`src/rtl/rbm_pkg.sv`:
```
// Shared types and constants for the RBM dot-product datapath.
package rbm_pkg;

   localparam int unsigned DEF_BITLENGTH = 12;
   localparam int          DEF_INF       = int'(2**(DEF_BITLENGTH-1)) - 1;

   // Accumulator control: ACC while the output register is free or draining,
   // FULL while a result is held and not yet accepted.
   typedef enum logic {
      ACC  = 1'b0,
      FULL = 1'b1
   } state_t;

   typedef logic signed [DEF_BITLENGTH-1:0] word_t;

endpackage

```
`src/rtl/rbm_dot_acc_if.sv`:
```
// Beat-input / result-output handshake bundle for rbm_dot_acc.
interface rbm_dot_acc_if import rbm_pkg::*; #(
   parameter int unsigned BW = DEF_BITLENGTH
) ();

   logic                 in_valid;
   logic                 in_ready;
   logic signed [BW-1:0] in_weight;
   logic                 in_vis;
   logic                 in_last;
   logic                 out_valid;
   logic                 out_ready;
   logic signed [BW-1:0] out_sum;
   logic                 out_sat;

   // Producer of beats / consumer of results.
   modport master (
      output in_valid, in_weight, in_vis, in_last, out_ready,
      input  in_ready, out_valid, out_sum, out_sat
   );

   // The accumulator itself.
   modport slave (
      input  in_valid, in_weight, in_vis, in_last, out_ready,
      output in_ready, out_valid, out_sum, out_sat
   );

endinterface

```
`src/rtl/rbm_sat_add.sv`:
```
// Combinational BW-bit adder with symmetric saturation to +/-INF.
module rbm_sat_add #(
   parameter int unsigned BW  = 12,
   parameter int          INF = 2047
) (
   input  logic signed [BW-1:0] a,
   input  logic signed [BW-1:0] b,
   output logic signed [BW-1:0] s,
   output logic                 sat
);

   localparam logic signed [BW-1:0] ZERO     = '0;
   localparam logic signed [BW-1:0] POS_RAIL = BW'(INF);
   localparam logic signed [BW-1:0] NEG_RAIL = BW'(-INF);

   logic signed [BW-1:0] r;
   logic                 pos_ovf;
   logic                 neg_ovf;

   // Wrapped sum, overflow detect by operand/result sign, clamp to the rails.
   always_comb begin
      r       = a + b;
      pos_ovf = (a > ZERO) && (b > ZERO) && (r <= ZERO);
      neg_ovf = (a < ZERO) && (b < ZERO) && (r >= ZERO);
      if (pos_ovf) begin
         s = POS_RAIL;
      end else if (neg_ovf) begin
         s = NEG_RAIL;
      end else begin
         s = r;
      end
      sat = pos_ovf | neg_ovf;
   end

endmodule

```
`src/rtl/rbm_dot_acc.sv`:
```
// Streaming saturating dot-product accumulator (weight * visible bit).
// Optional hidden-bias seed on the first beat: define RBM_BIAS_EN.
module rbm_dot_acc import rbm_pkg::*; #(
   parameter int unsigned BITLENGTH = DEF_BITLENGTH,
   parameter int unsigned N_VIS     = 16,
   parameter int          INF       = int'(2**(BITLENGTH-1)) - 1
) (
   input logic          clk,
   input logic          rst_n,
   rbm_dot_acc_if.slave bus
`ifdef RBM_BIAS_EN
   ,
   input logic signed [BITLENGTH-1:0] bias
`endif
);

   localparam int unsigned BW    = BITLENGTH;
   localparam int unsigned CNT_W = $clog2(N_VIS) + 1;
   localparam logic [CNT_W-1:0] CNT_LAST = CNT_W'(N_VIS - 1);

   state_t               state_q;
   state_t               state_d;
   logic signed [BW-1:0] acc_q;
   logic [CNT_W-1:0]     cnt_q;
   logic                 sat_seen_q;
   logic                 first_q;
   logic signed [BW-1:0] out_sum_q;
   logic                 out_sat_q;

   logic                 beat;
   logic                 close;
   logic signed [BW-1:0] seed;
   logic signed [BW-1:0] base;
   logic signed [BW-1:0] term;
   logic signed [BW-1:0] sum;
   logic                 sum_ovf;

`ifdef RBM_BIAS_EN
   assign seed = bias;
`else
   assign seed = '0;
`endif

   // Handshake: single output register, a new result may land as the old one leaves.
   assign bus.out_valid = (state_q == FULL);
   assign bus.in_ready  = !bus.out_valid || bus.out_ready;
   assign bus.out_sum   = out_sum_q;
   assign bus.out_sat   = out_sat_q;

   // Beat decode: accept, vector close (explicit or forced at N_VIS), addend selection.
   always_comb begin
      beat  = bus.in_valid && bus.in_ready;
      close = bus.in_last || (cnt_q == CNT_LAST);
      term  = bus.in_vis ? bus.in_weight : '0;
      base  = first_q ? seed : acc_q;
   end

   rbm_sat_add #(
      .BW  (BW),
      .INF (INF)
   ) u_add (
      .a   (base),
      .b   (term),
      .s   (sum),
      .sat (sum_ovf)
   );

   // State register.
   always_ff @(posedge clk) begin
      if (!rst_n) begin
         state_q <= ACC;
      end else begin
         state_q <= state_d;
      end
   end

   // Next state: a closing beat (re)fills the output, an accept alone empties it.
   always_comb begin
      state_d = state_q;
      case (state_q)
         ACC: begin
            if (beat && close) begin
               state_d = FULL;
            end
         end
         FULL: begin
            if (beat && close) begin
               state_d = FULL;
            end else if (bus.out_ready) begin
               state_d = ACC;
            end
         end
         default: state_d = ACC;
      endcase
   end

   // Accumulator, beat counter and result register.
   always_ff @(posedge clk) begin
      if (!rst_n) begin
         acc_q      <= '0;
         cnt_q      <= '0;
         sat_seen_q <= 1'b0;
         first_q    <= 1'b1;
         out_sum_q  <= '0;
         out_sat_q  <= 1'b0;
      end else if (beat) begin
         if (close) begin
            out_sum_q  <= sum;
            out_sat_q  <= sat_seen_q | sum_ovf;
            acc_q      <= '0;
            cnt_q      <= '0;
            sat_seen_q <= 1'b0;
            first_q    <= 1'b1;
         end else begin
            acc_q      <= sum;
            cnt_q      <= cnt_q + CNT_W'(1);
            sat_seen_q <= sat_seen_q | sum_ovf;
            first_q    <= 1'b0;
         end
      end
   end

endmodule

```
`src/flat_wrapper.sv`:
```
// flat-port wrapper written by rule: the top's interface ports become plain ports
module rbm_dot_acc_flat import rbm_pkg::*;
#(
   parameter int unsigned BITLENGTH = DEF_BITLENGTH,
   parameter int unsigned N_VIS     = 16,
   parameter int          INF       = int'(2**(BITLENGTH-1)) - 1
)
  (clk, rst_n, bus_in_valid, bus_in_weight, bus_in_vis, bus_in_last, bus_out_ready, bus_in_ready, bus_out_valid, bus_out_sum, bus_out_sat);
  rbm_dot_acc_if #(.BW((DEF_BITLENGTH))) bus_i ();
  input logic clk;
  input logic rst_n;
  input wire logic [$bits(bus_i.in_valid)-1:0] bus_in_valid;
  input wire logic [$bits(bus_i.in_weight)-1:0] bus_in_weight;
  input wire logic [$bits(bus_i.in_vis)-1:0] bus_in_vis;
  input wire logic [$bits(bus_i.in_last)-1:0] bus_in_last;
  input wire logic [$bits(bus_i.out_ready)-1:0] bus_out_ready;
  output wire logic [$bits(bus_i.in_ready)-1:0] bus_in_ready;
  output wire logic [$bits(bus_i.out_valid)-1:0] bus_out_valid;
  output wire logic [$bits(bus_i.out_sum)-1:0] bus_out_sum;
  output wire logic [$bits(bus_i.out_sat)-1:0] bus_out_sat;
  assign bus_i.in_valid = bus_in_valid;
  assign bus_i.in_weight = bus_in_weight;
  assign bus_i.in_vis = bus_in_vis;
  assign bus_i.in_last = bus_in_last;
  assign bus_i.out_ready = bus_out_ready;
  assign bus_in_ready = bus_i.in_ready;
  assign bus_out_valid = bus_i.out_valid;
  assign bus_out_sum = bus_i.out_sum;
  assign bus_out_sat = bus_i.out_sat;
  rbm_dot_acc #(.BITLENGTH(BITLENGTH), .N_VIS(N_VIS), .INF(INF)) u_core (.clk(clk), .rst_n(rst_n), .bus(bus_i));
endmodule
```
`config.mk`:
```
export PLATFORM = ihp-sg13g2
export DESIGN_NAME = rbm_dot_acc_flat
export DESIGN_NICKNAME = d
export VERILOG_FILES = /design/src/rtl/rbm_pkg.sv /design/src/rtl/rbm_dot_acc_if.sv /design/src/rtl/rbm_sat_add.sv /design/src/rtl/rbm_dot_acc.sv /design/src/flat_wrapper.sv
export SDC_FILE = /design/constraint.sdc
export NUM_CORES = 1
export LEC_CHECK = 0
export BUFFER_PORTS_ARGS = -buffer_cell sg13g2_buf_2
export CORE_MARGIN = 17
export CORE_UTILIZATION = 54
export CTS_BUF_LIST = sg13g2_buf_16
export DETAILED_ROUTE_END_ITERATION = 10
export GPL_TIMING_DRIVEN = 0
export PLACE_DENSITY = 0.78
export SLEW_MARGIN = 20
export SYNTH_ARGS = -nofsm -noshare
export SYNTH_HDL_FRONTEND = slang
export SYNTH_SLANG_ARGS = --single-unit
```
`constraint.sdc`:
```
create_clock -name clk -period 1.5 [get_ports clk]
set_input_delay 0.15 -clock clk [delete_from_list [all_inputs] [get_ports clk]]
set_output_delay 0.15 -clock clk [all_outputs]
set_load 0.02 [all_outputs]
```
==> results of run 1 <==
## synth_stat cells, types with 7 or more instances
| cell | n | area, um^2 |
|---|---|---|
| o21ai_1 | 50 | 453.6 |
| nand2_1 | 38 | 275.8 |
| a21oi_1 | 33 | 299.4 |
| dfrbpq_1 | 33 | 1617 |
| nor2_1 | 33 | 239.5 |
| and2_1 | 17 | 154.2 |
| nand2b_1 | 14 | 127.0 |
| a22oi_1 | 12 | 130.2 |
| inv_1 | 12 | 65.32 |
| buf_1 | 10 | 72.58 |
| nor3_1 | 10 | 90.72 |
| xnor2_1 | 10 | 145.2 |
| a21oi_2 | 9 | 130.6 |
| nor2b_1 | 9 | 81.65 |
| nand3_1 | 7 | 63.50 |
## state kept, by name, summed over array words and instances, names as in the netlist
name                  cells
u_core.bus.out_sat        1
u_core.cnt_q              5
u_core.bus.out_valid      1
u_core.bus.out_sum       12
u_core.sat_seen_q         1
u_core.first_q            1
u_core.acc_q             12
## metal layers
layer   vias to the layer above  share of wire  wire [um]
Metal4                        6          0.082        909
Metal3                      161           0.41       4527
Metal5                        -         0.0024         27
Metal1                     1429              -          -
Metal2                     1321           0.51       5668
## layout make-up
| class | count | area (um^2) |
|---|---|---|
| Multi-Input combinational cell | 282 | 2856 |
| Fill cell | 372 | 2179 |
| Sequential cell | 33 | 1626 |
| Timing Repair Buffer | 77 | 776.6 |
| Clock buffer | 9 | 408.2 |
| Tie cell | 33 | 239.5 |
| Buffer | 15 | 172.4 |
| Inverter | 12 | 65.32 |
| Clock inverter | 7 | 38.10 |
## critical path, stage by stage (launching register included)
cell and delay, ns:
dfrbpq_2 0.20, a22oi_1 0.14, o21ai_1 0.15, a22oi_1 0.13, o21ai_1 0.18, nand2_1 0.08, a221oi_1 0.18, mux2_1 0.21
a221oi_1 0.23, a21oi_1 0.11
## path summary, 6_finish.rpt
kind,startpoint,end,slack (ns),cells past startpoint
setup / recovery,u_core.acc_q[1],u_core.bus.out_sum[8],-0.24,9
hold / removal,rst_n,u_core.bus.out_sum[6],0.19,3
setup reg to reg,u_core.acc_q[1],u_core.bus.out_sum[8],-0.24,9
hold reg to reg,u_core.cnt_q[4],u_core.cnt_q[4],0.28,2
## what timing repair did
| action | 4_1_cts | 5_1_grt |
|---|---|---|
| setup endpoints to repair | 26 | 26 |
| hold buffers | 0 | 0 |
| pin swaps | 18 | 29 |
| setup buffers | 30 | 9 |
| gates resized for setup | 26 | 22 |
## kinds of logic after synthesis
kind of cell    after synthesis  share of synthesized area
mux                           2                   0.007813
other cells                   1                   0.001563
compound gates              115                     0.2507
simple gates                151                     0.2891
xor+xnor                     14                    0.04375
buf+inv                      28                    0.05899
flops                        33                     0.3481
## power breakdown
| part | internal (mW) | switching (mW) | total [mW] |
|---|---|---|---|
| clock network | 0.884 | 0.330 | 1.21 |
| registers | 1.24 | 0.0195 | 1.25 |
| logic | 0.125 | 0.179 | 0.304 |
## per-stage QoR
| step | utilization | setup slack [ns] | setup TNS [ns] | cell area (um^2) | total power [mW] |
|---|---|---|---|---|---|
| after global routing | 0.7394 | -0.3301 | -6.417 | 6182 | 2.842 |
| final | 0.7394 | -0.2421 | -4.249 | 6182 | 2.773 |
| after CTS | 0.7159 | -0.2118 | -3.143 | 5986 | 2.759 |
| after detailed placement | 0.6291 | -0.6457 | -13.22 | 5260 | 1.531 |
| after floorplan | - | -0.01711 | -0.03125 | 4879 | 1.437 |
| after global placement | 0.6161 | -0.3232 | -4.090 | 5151 | 1.517 |
==> impl_metrics.py, run 1 <==
metrics = {
    "power": {
        "power_density_nw_per_um2": 448.6,
        "ir_drop_uv": 7086,
        "p_leak_nw": 184.1,
    },
    "setup_path": {
        "crit_arrival_ns": 1.77,
        "crit_type": "register to register",
        "startpoint_type": "register",
        "cp.required_ns": 1.53,
        "crit_fanout": 4,
        "cp-end-kind": "register",
    },
    "sta": {
        "rsz0062_at_grt": "yes",
        "report.final.slew_viol_count": 0,
        "fmax_ghz": 0.5740,
        "min_period_ns": 1.742,
        "setup_viol_count_final": 26,
        "hold_violations": 0,
        "max_slew_margin": 0.9099,
        "fin_crit_sh": 1.161,
        "worst_pin_slew_ns": 0.2258,
        "fin_worst_skew_ns": 0.008155,
        "worst_slack_ns": -0.2421,
        "drv_fanout": 0,
        "hold_slack_ns": 0.1892,
    },
    "drt": {
        "avgRoutedWirePerCell_um": 23.79,
        "finalWirelength_mm": 11.13,
        "ant_nets": 0,
        "vias": 2917,
        "initialDrtViolationCount": 267,
        "drtPass1Iterations": 4,
        "drc": 0,
        "routed_via_density": 6.233,
    },
    "final_layout": {
        "layout_commonest_cell": "o21ai_1",
        "drive_gt1_frac": 0.2222,
        "n_antenna_cell": 0,
        "fin_nets": 481,
        "final_cell_mix": "o21ai_1 (50), buf_1 (46), nand2_1 (37)",
        "fin_cells": 468,
        "syn2layout_area_growth_pct": 33.09,
    },
    "outcome": {
        "outcome": "finished with violations",
        "failed_checks": "negative setup slack",
    },
    "run": {
        "maxCapViolations": 0,
    },
    "global_routing": {
        "busiest_layer": "Metal2",
        "gr-total-overflow": 0,
        "grt_max_degree": 9,
        "grt_pass1_vias": 2755,
        "antenna_found_initial": 0,
        "grtUsagemetal4": 0.008055,
        "grt.total_usage": 0.09544,
        "grt_pass1_wl_mm": 17.25,
        "metal2_usage": 0.2604,
        "grt_util_metal3": 0.1307,
    },
    "clock_tree": {
        "h-tree-depth": 3,
        "clkTransAtPathRegs_ns": 0.02,
        "clock_sinks": 33,
        "cts_buffers": 9,
        "cts_tree": "done",
        "root_buffer": "buf_16",
        "clockBufferDepth": 2,
        "clk-insertion-delay-late_ns": 0.16,
    },
    "die": {
        "nWellTaps": 0,
        "die_x_um": 126.7,
        "start_util": 0.5556,
        "rows": 24,
        "die_h_um": 126.7,
        "placeableCoreArea_um2": 8361,
        "dieArea_um2": 16060,
        "io_pins": 33,
    },
    "synth": {
        "synth_area_um2": 4645,
        "synth_cells": 344,
        "yosysUniqueCellTypes": 34,
        "synth_seq_area_share": 0.3481,
        "synth-seq-cells": 33,
        "yosys_warnings": 1,
        "synth_area_per_cell_um2": 13.50,
        "synth-main-ff-cell": "dfrbpq_1",
    },
    "placed_design": {
        "dp_hpwl_mm": 7.642,
        "io_buffers": 30,
        "placedCellCount": 421,
        "place.gp.congestion": 0.4860,
    },
    "worst_hold_path": {
        "hp-class": "input port to register",
    },
}
(Power assumes the default switching activity.)
==> run 2, diff against run 1 <==
PLACE_DENSITY = 0.79   (was 0.78)
==> run 2 against run 1 <==
The flow still finishes with violations (negative setup slack). Combinational power increased by 1%. Sequential cell count unchanged. Wire length increased by 3.2%. Utilization increased by 1.3 points. Critical path depth increased by 1. Power about the same. Sequential share of layout area decreased by 0.50 points. Global-route usage decreased by 0.46 points. Sequential power about the same. Critical endpoint is now u_core.acc_q[8]. Largest cell class unchanged.
==> impl_metrics.py, run 2 (synthesis results as in run 1) <==
metrics = {
    "drt": {
        "ant_nets": 0,
        "vias": 2959,
        "avgRoutedWirePerCell_um": 24.29,
        "drtPass1Iterations": 5,
        "finalWirelength_mm": 11.49,
        "routed_via_density": 6.256,
        "drc": 0,
        "initialDrtViolationCount": 273,
    },
    "outcome": {
        "outcome": "finished with violations",
        "failed_checks": "negative setup slack",
    },
    "worst_hold_path": {
        "hold_start": "rst_n",
        "whs_endpoint": "u_core.bus.out_sum[3]",
        "hold_depth": 3,
        "hp-class": "input port to register",
    },
    "global_routing": {
        "grt.total_usage": 0.09080,
        "grt_pass1_wl_mm": 16.42,
        "antenna_found_initial": 0,
        "grt_max_degree": 9,
        "grt_pass1_vias": 2722,
        "gr-total-overflow": 0,
    },
    "sta": {
        "hold_violations": 0,
        "rsz0062_at_grt": "yes",
        "worst_pin_slew_ns": 0.2659,
        "fmax_ghz": 0.5433,
        "setup_viol_count_final": 25,
        "drv_fanout": 0,
        "max_slew_margin": 0.8939,
        "min_period_ns": 1.840,
        "fin_worst_skew_ns": 0.001851,
        "fin_setup_tns_ns": -4.013,
        "worst_slack_ns": -0.3404,
        "fin_crit_sh": 1.227,
        "report.final.slew_viol_count": 0,
    },
    "setup_path": {
        "cp-end-kind": "register",
        "crit_arrival_ns": 1.86,
        "reg2reg_slack_ns": -0.34,
        "crit_fanout": 3,
        "rr_startpoint": "u_core.acc_q[1]",
        "rr_worst_depth": 10,
        "cp.required_ns": 1.52,
        "startpoint_type": "register",
        "crit_type": "register to register",
        "r2r-end": "u_core.acc_q[8]",
    },
    "clock_tree": {
        "clockBufferDepth": 2,
        "root_buffer": "buf_16",
        "cts_tree": "done",
        "cts_buffers": 9,
        "clock_sinks": 33,
        "h-tree-depth": 3,
        "clkTransAtPathRegs_ns": 0.02,
        "clk-insertion-delay-late_ns": 0.16,
    },
    "die": {
        "nWellTaps": 0,
        "placeableCoreArea_um2": 8361,
        "io_pins": 33,
        "start_util": 0.5556,
        "dieArea_um2": 16060,
        "die_x_um": 126.7,
        "rows": 24,
        "die_h_um": 126.7,
    },
    "final_layout": {
        "fin_cells": 473,
        "fin_nets": 486,
        "layout_commonest_cell": "o21ai_1",
        "final_cell_mix": "o21ai_1 (50), buf_1 (43), nand2_1 (37), buf_2 (37), tiehi (33)",
        "n_antenna_cell": 0,
        "drive_gt1_frac": 0.2326,
        "final_area_um2": 6294,
        "syn2layout_area_growth_pct": 35.51,
    },
    "placed_design": {
        "dp_hpwl_mm": 7.784,
        "io_buffers": 30,
        "placedCellCount": 421,
        "placed_area_um2": 5260,
        "place.gp.congestion": 0.5013,
        "place_ws_ns": -0.5717,
    },
    "power": {
        "p_leak_nw": 180.4,
        "ir_drop_uv": 4452,
        "power_density_nw_per_um2": 440.5,
    },
    "run": {
        "maxCapViolations": 0,
    },
}
## run 2: changes by cell type in the layout (fill, tap and decap cells not counted), sizes merged
cell	change
buf	+5
## run 2: critical path, stage by stage, from the launching register on
cell      delay, ns
dfrbpq_2       0.20
a22oi_1        0.10
buf_1          0.09
o21ai_1        0.12
a22oi_1        0.13
o21ai_1        0.17
nand2_1        0.09
a221oi_1       0.21
mux2_1         0.21
a221oi_1       0.25
o21ai_1        0.13
## run 2: routing by layer
layer   global-route usage  routed length [um]  vias up
Metal2              0.2443                5807     1341
Metal3              0.1285                4581      171
Metal4            0.005668                1098        0
Metal5                   0                   0        -
Metal1                   -                   -     1447
## run 2: metrics by stage
| step | hold WS, ns | utilization | power [mW] |
|---|---|---|---|
| 3_5_place_dp | 0.2671 | 0.6291 | 1.533 |
| 6_report | 0.2061 | 0.7528 | 2.772 |
| 2_1_floorplan | 0.2371 | - | 1.437 |
| 4_1_cts | 0.1907 | 0.7079 | 2.750 |
| 3_3_place_gp | 0.2652 | 0.6161 | 1.517 |
| 5_1_grt | 0.2091 | 0.7528 | 2.839 |
## run 2: how the worst max path moves through the flow
| stage | start | to | slack, ns | depth (start not counted) |
|---|---|---|---|---|
| finish | u_core.acc_q[1] | u_core.acc_q[8] | -0.34 | 10 |
| CTS | u_core.first_q | u_core.bus.out_sum[8] | -0.22 | 11 |
| detailed placement | u_core.first_q | u_core.bus.out_sum[0] | -0.57 | 13 |
| global route | u_core.acc_q[1] | u_core.acc_q[8] | -0.43 | 11 |
| global placement | bus_in_weight[1] | u_core.bus.out_sum[8] | -0.31 | 10 |
| floorplan | u_core.acc_q[1] | u_core.bus.out_sum[8] | -0.02 | 9 |
## run 2: repair_timing
action / CTS / global route
pin swaps: 17 / 36
endpoints found under the hold margin: 0 / 0
setup endpoints to repair: 26 / 26
resized for setup: 18 / 41
gates cloned: 0 / 0
setup buffers: 21 / 19
hold buffers: 0 / 0
## run 2: layout make-up
| type | count | area [um^2] |
|---|---|---|
| plain buffers | 14 | 166.9 |
| flip-flops and latches | 33 | 1624 |
| multi-input cells | 282 | 2850 |
| fillers | 358 | 2067 |
| tie cells | 33 | 239.5 |
| clock inverters | 7 | 38.10 |
| inverters | 12 | 65.32 |
| repair buffers | 83 | 901.8 |
| clock buffers | 9 | 408.2 |
## run 2: where the power goes
part / internal (mW) / switching, mW / total [mW]
registers: 1.24 / 0.0192 / 1.25
clock network: 0.884 / 0.326 / 1.21
logic: 0.128 / 0.180 / 0.308
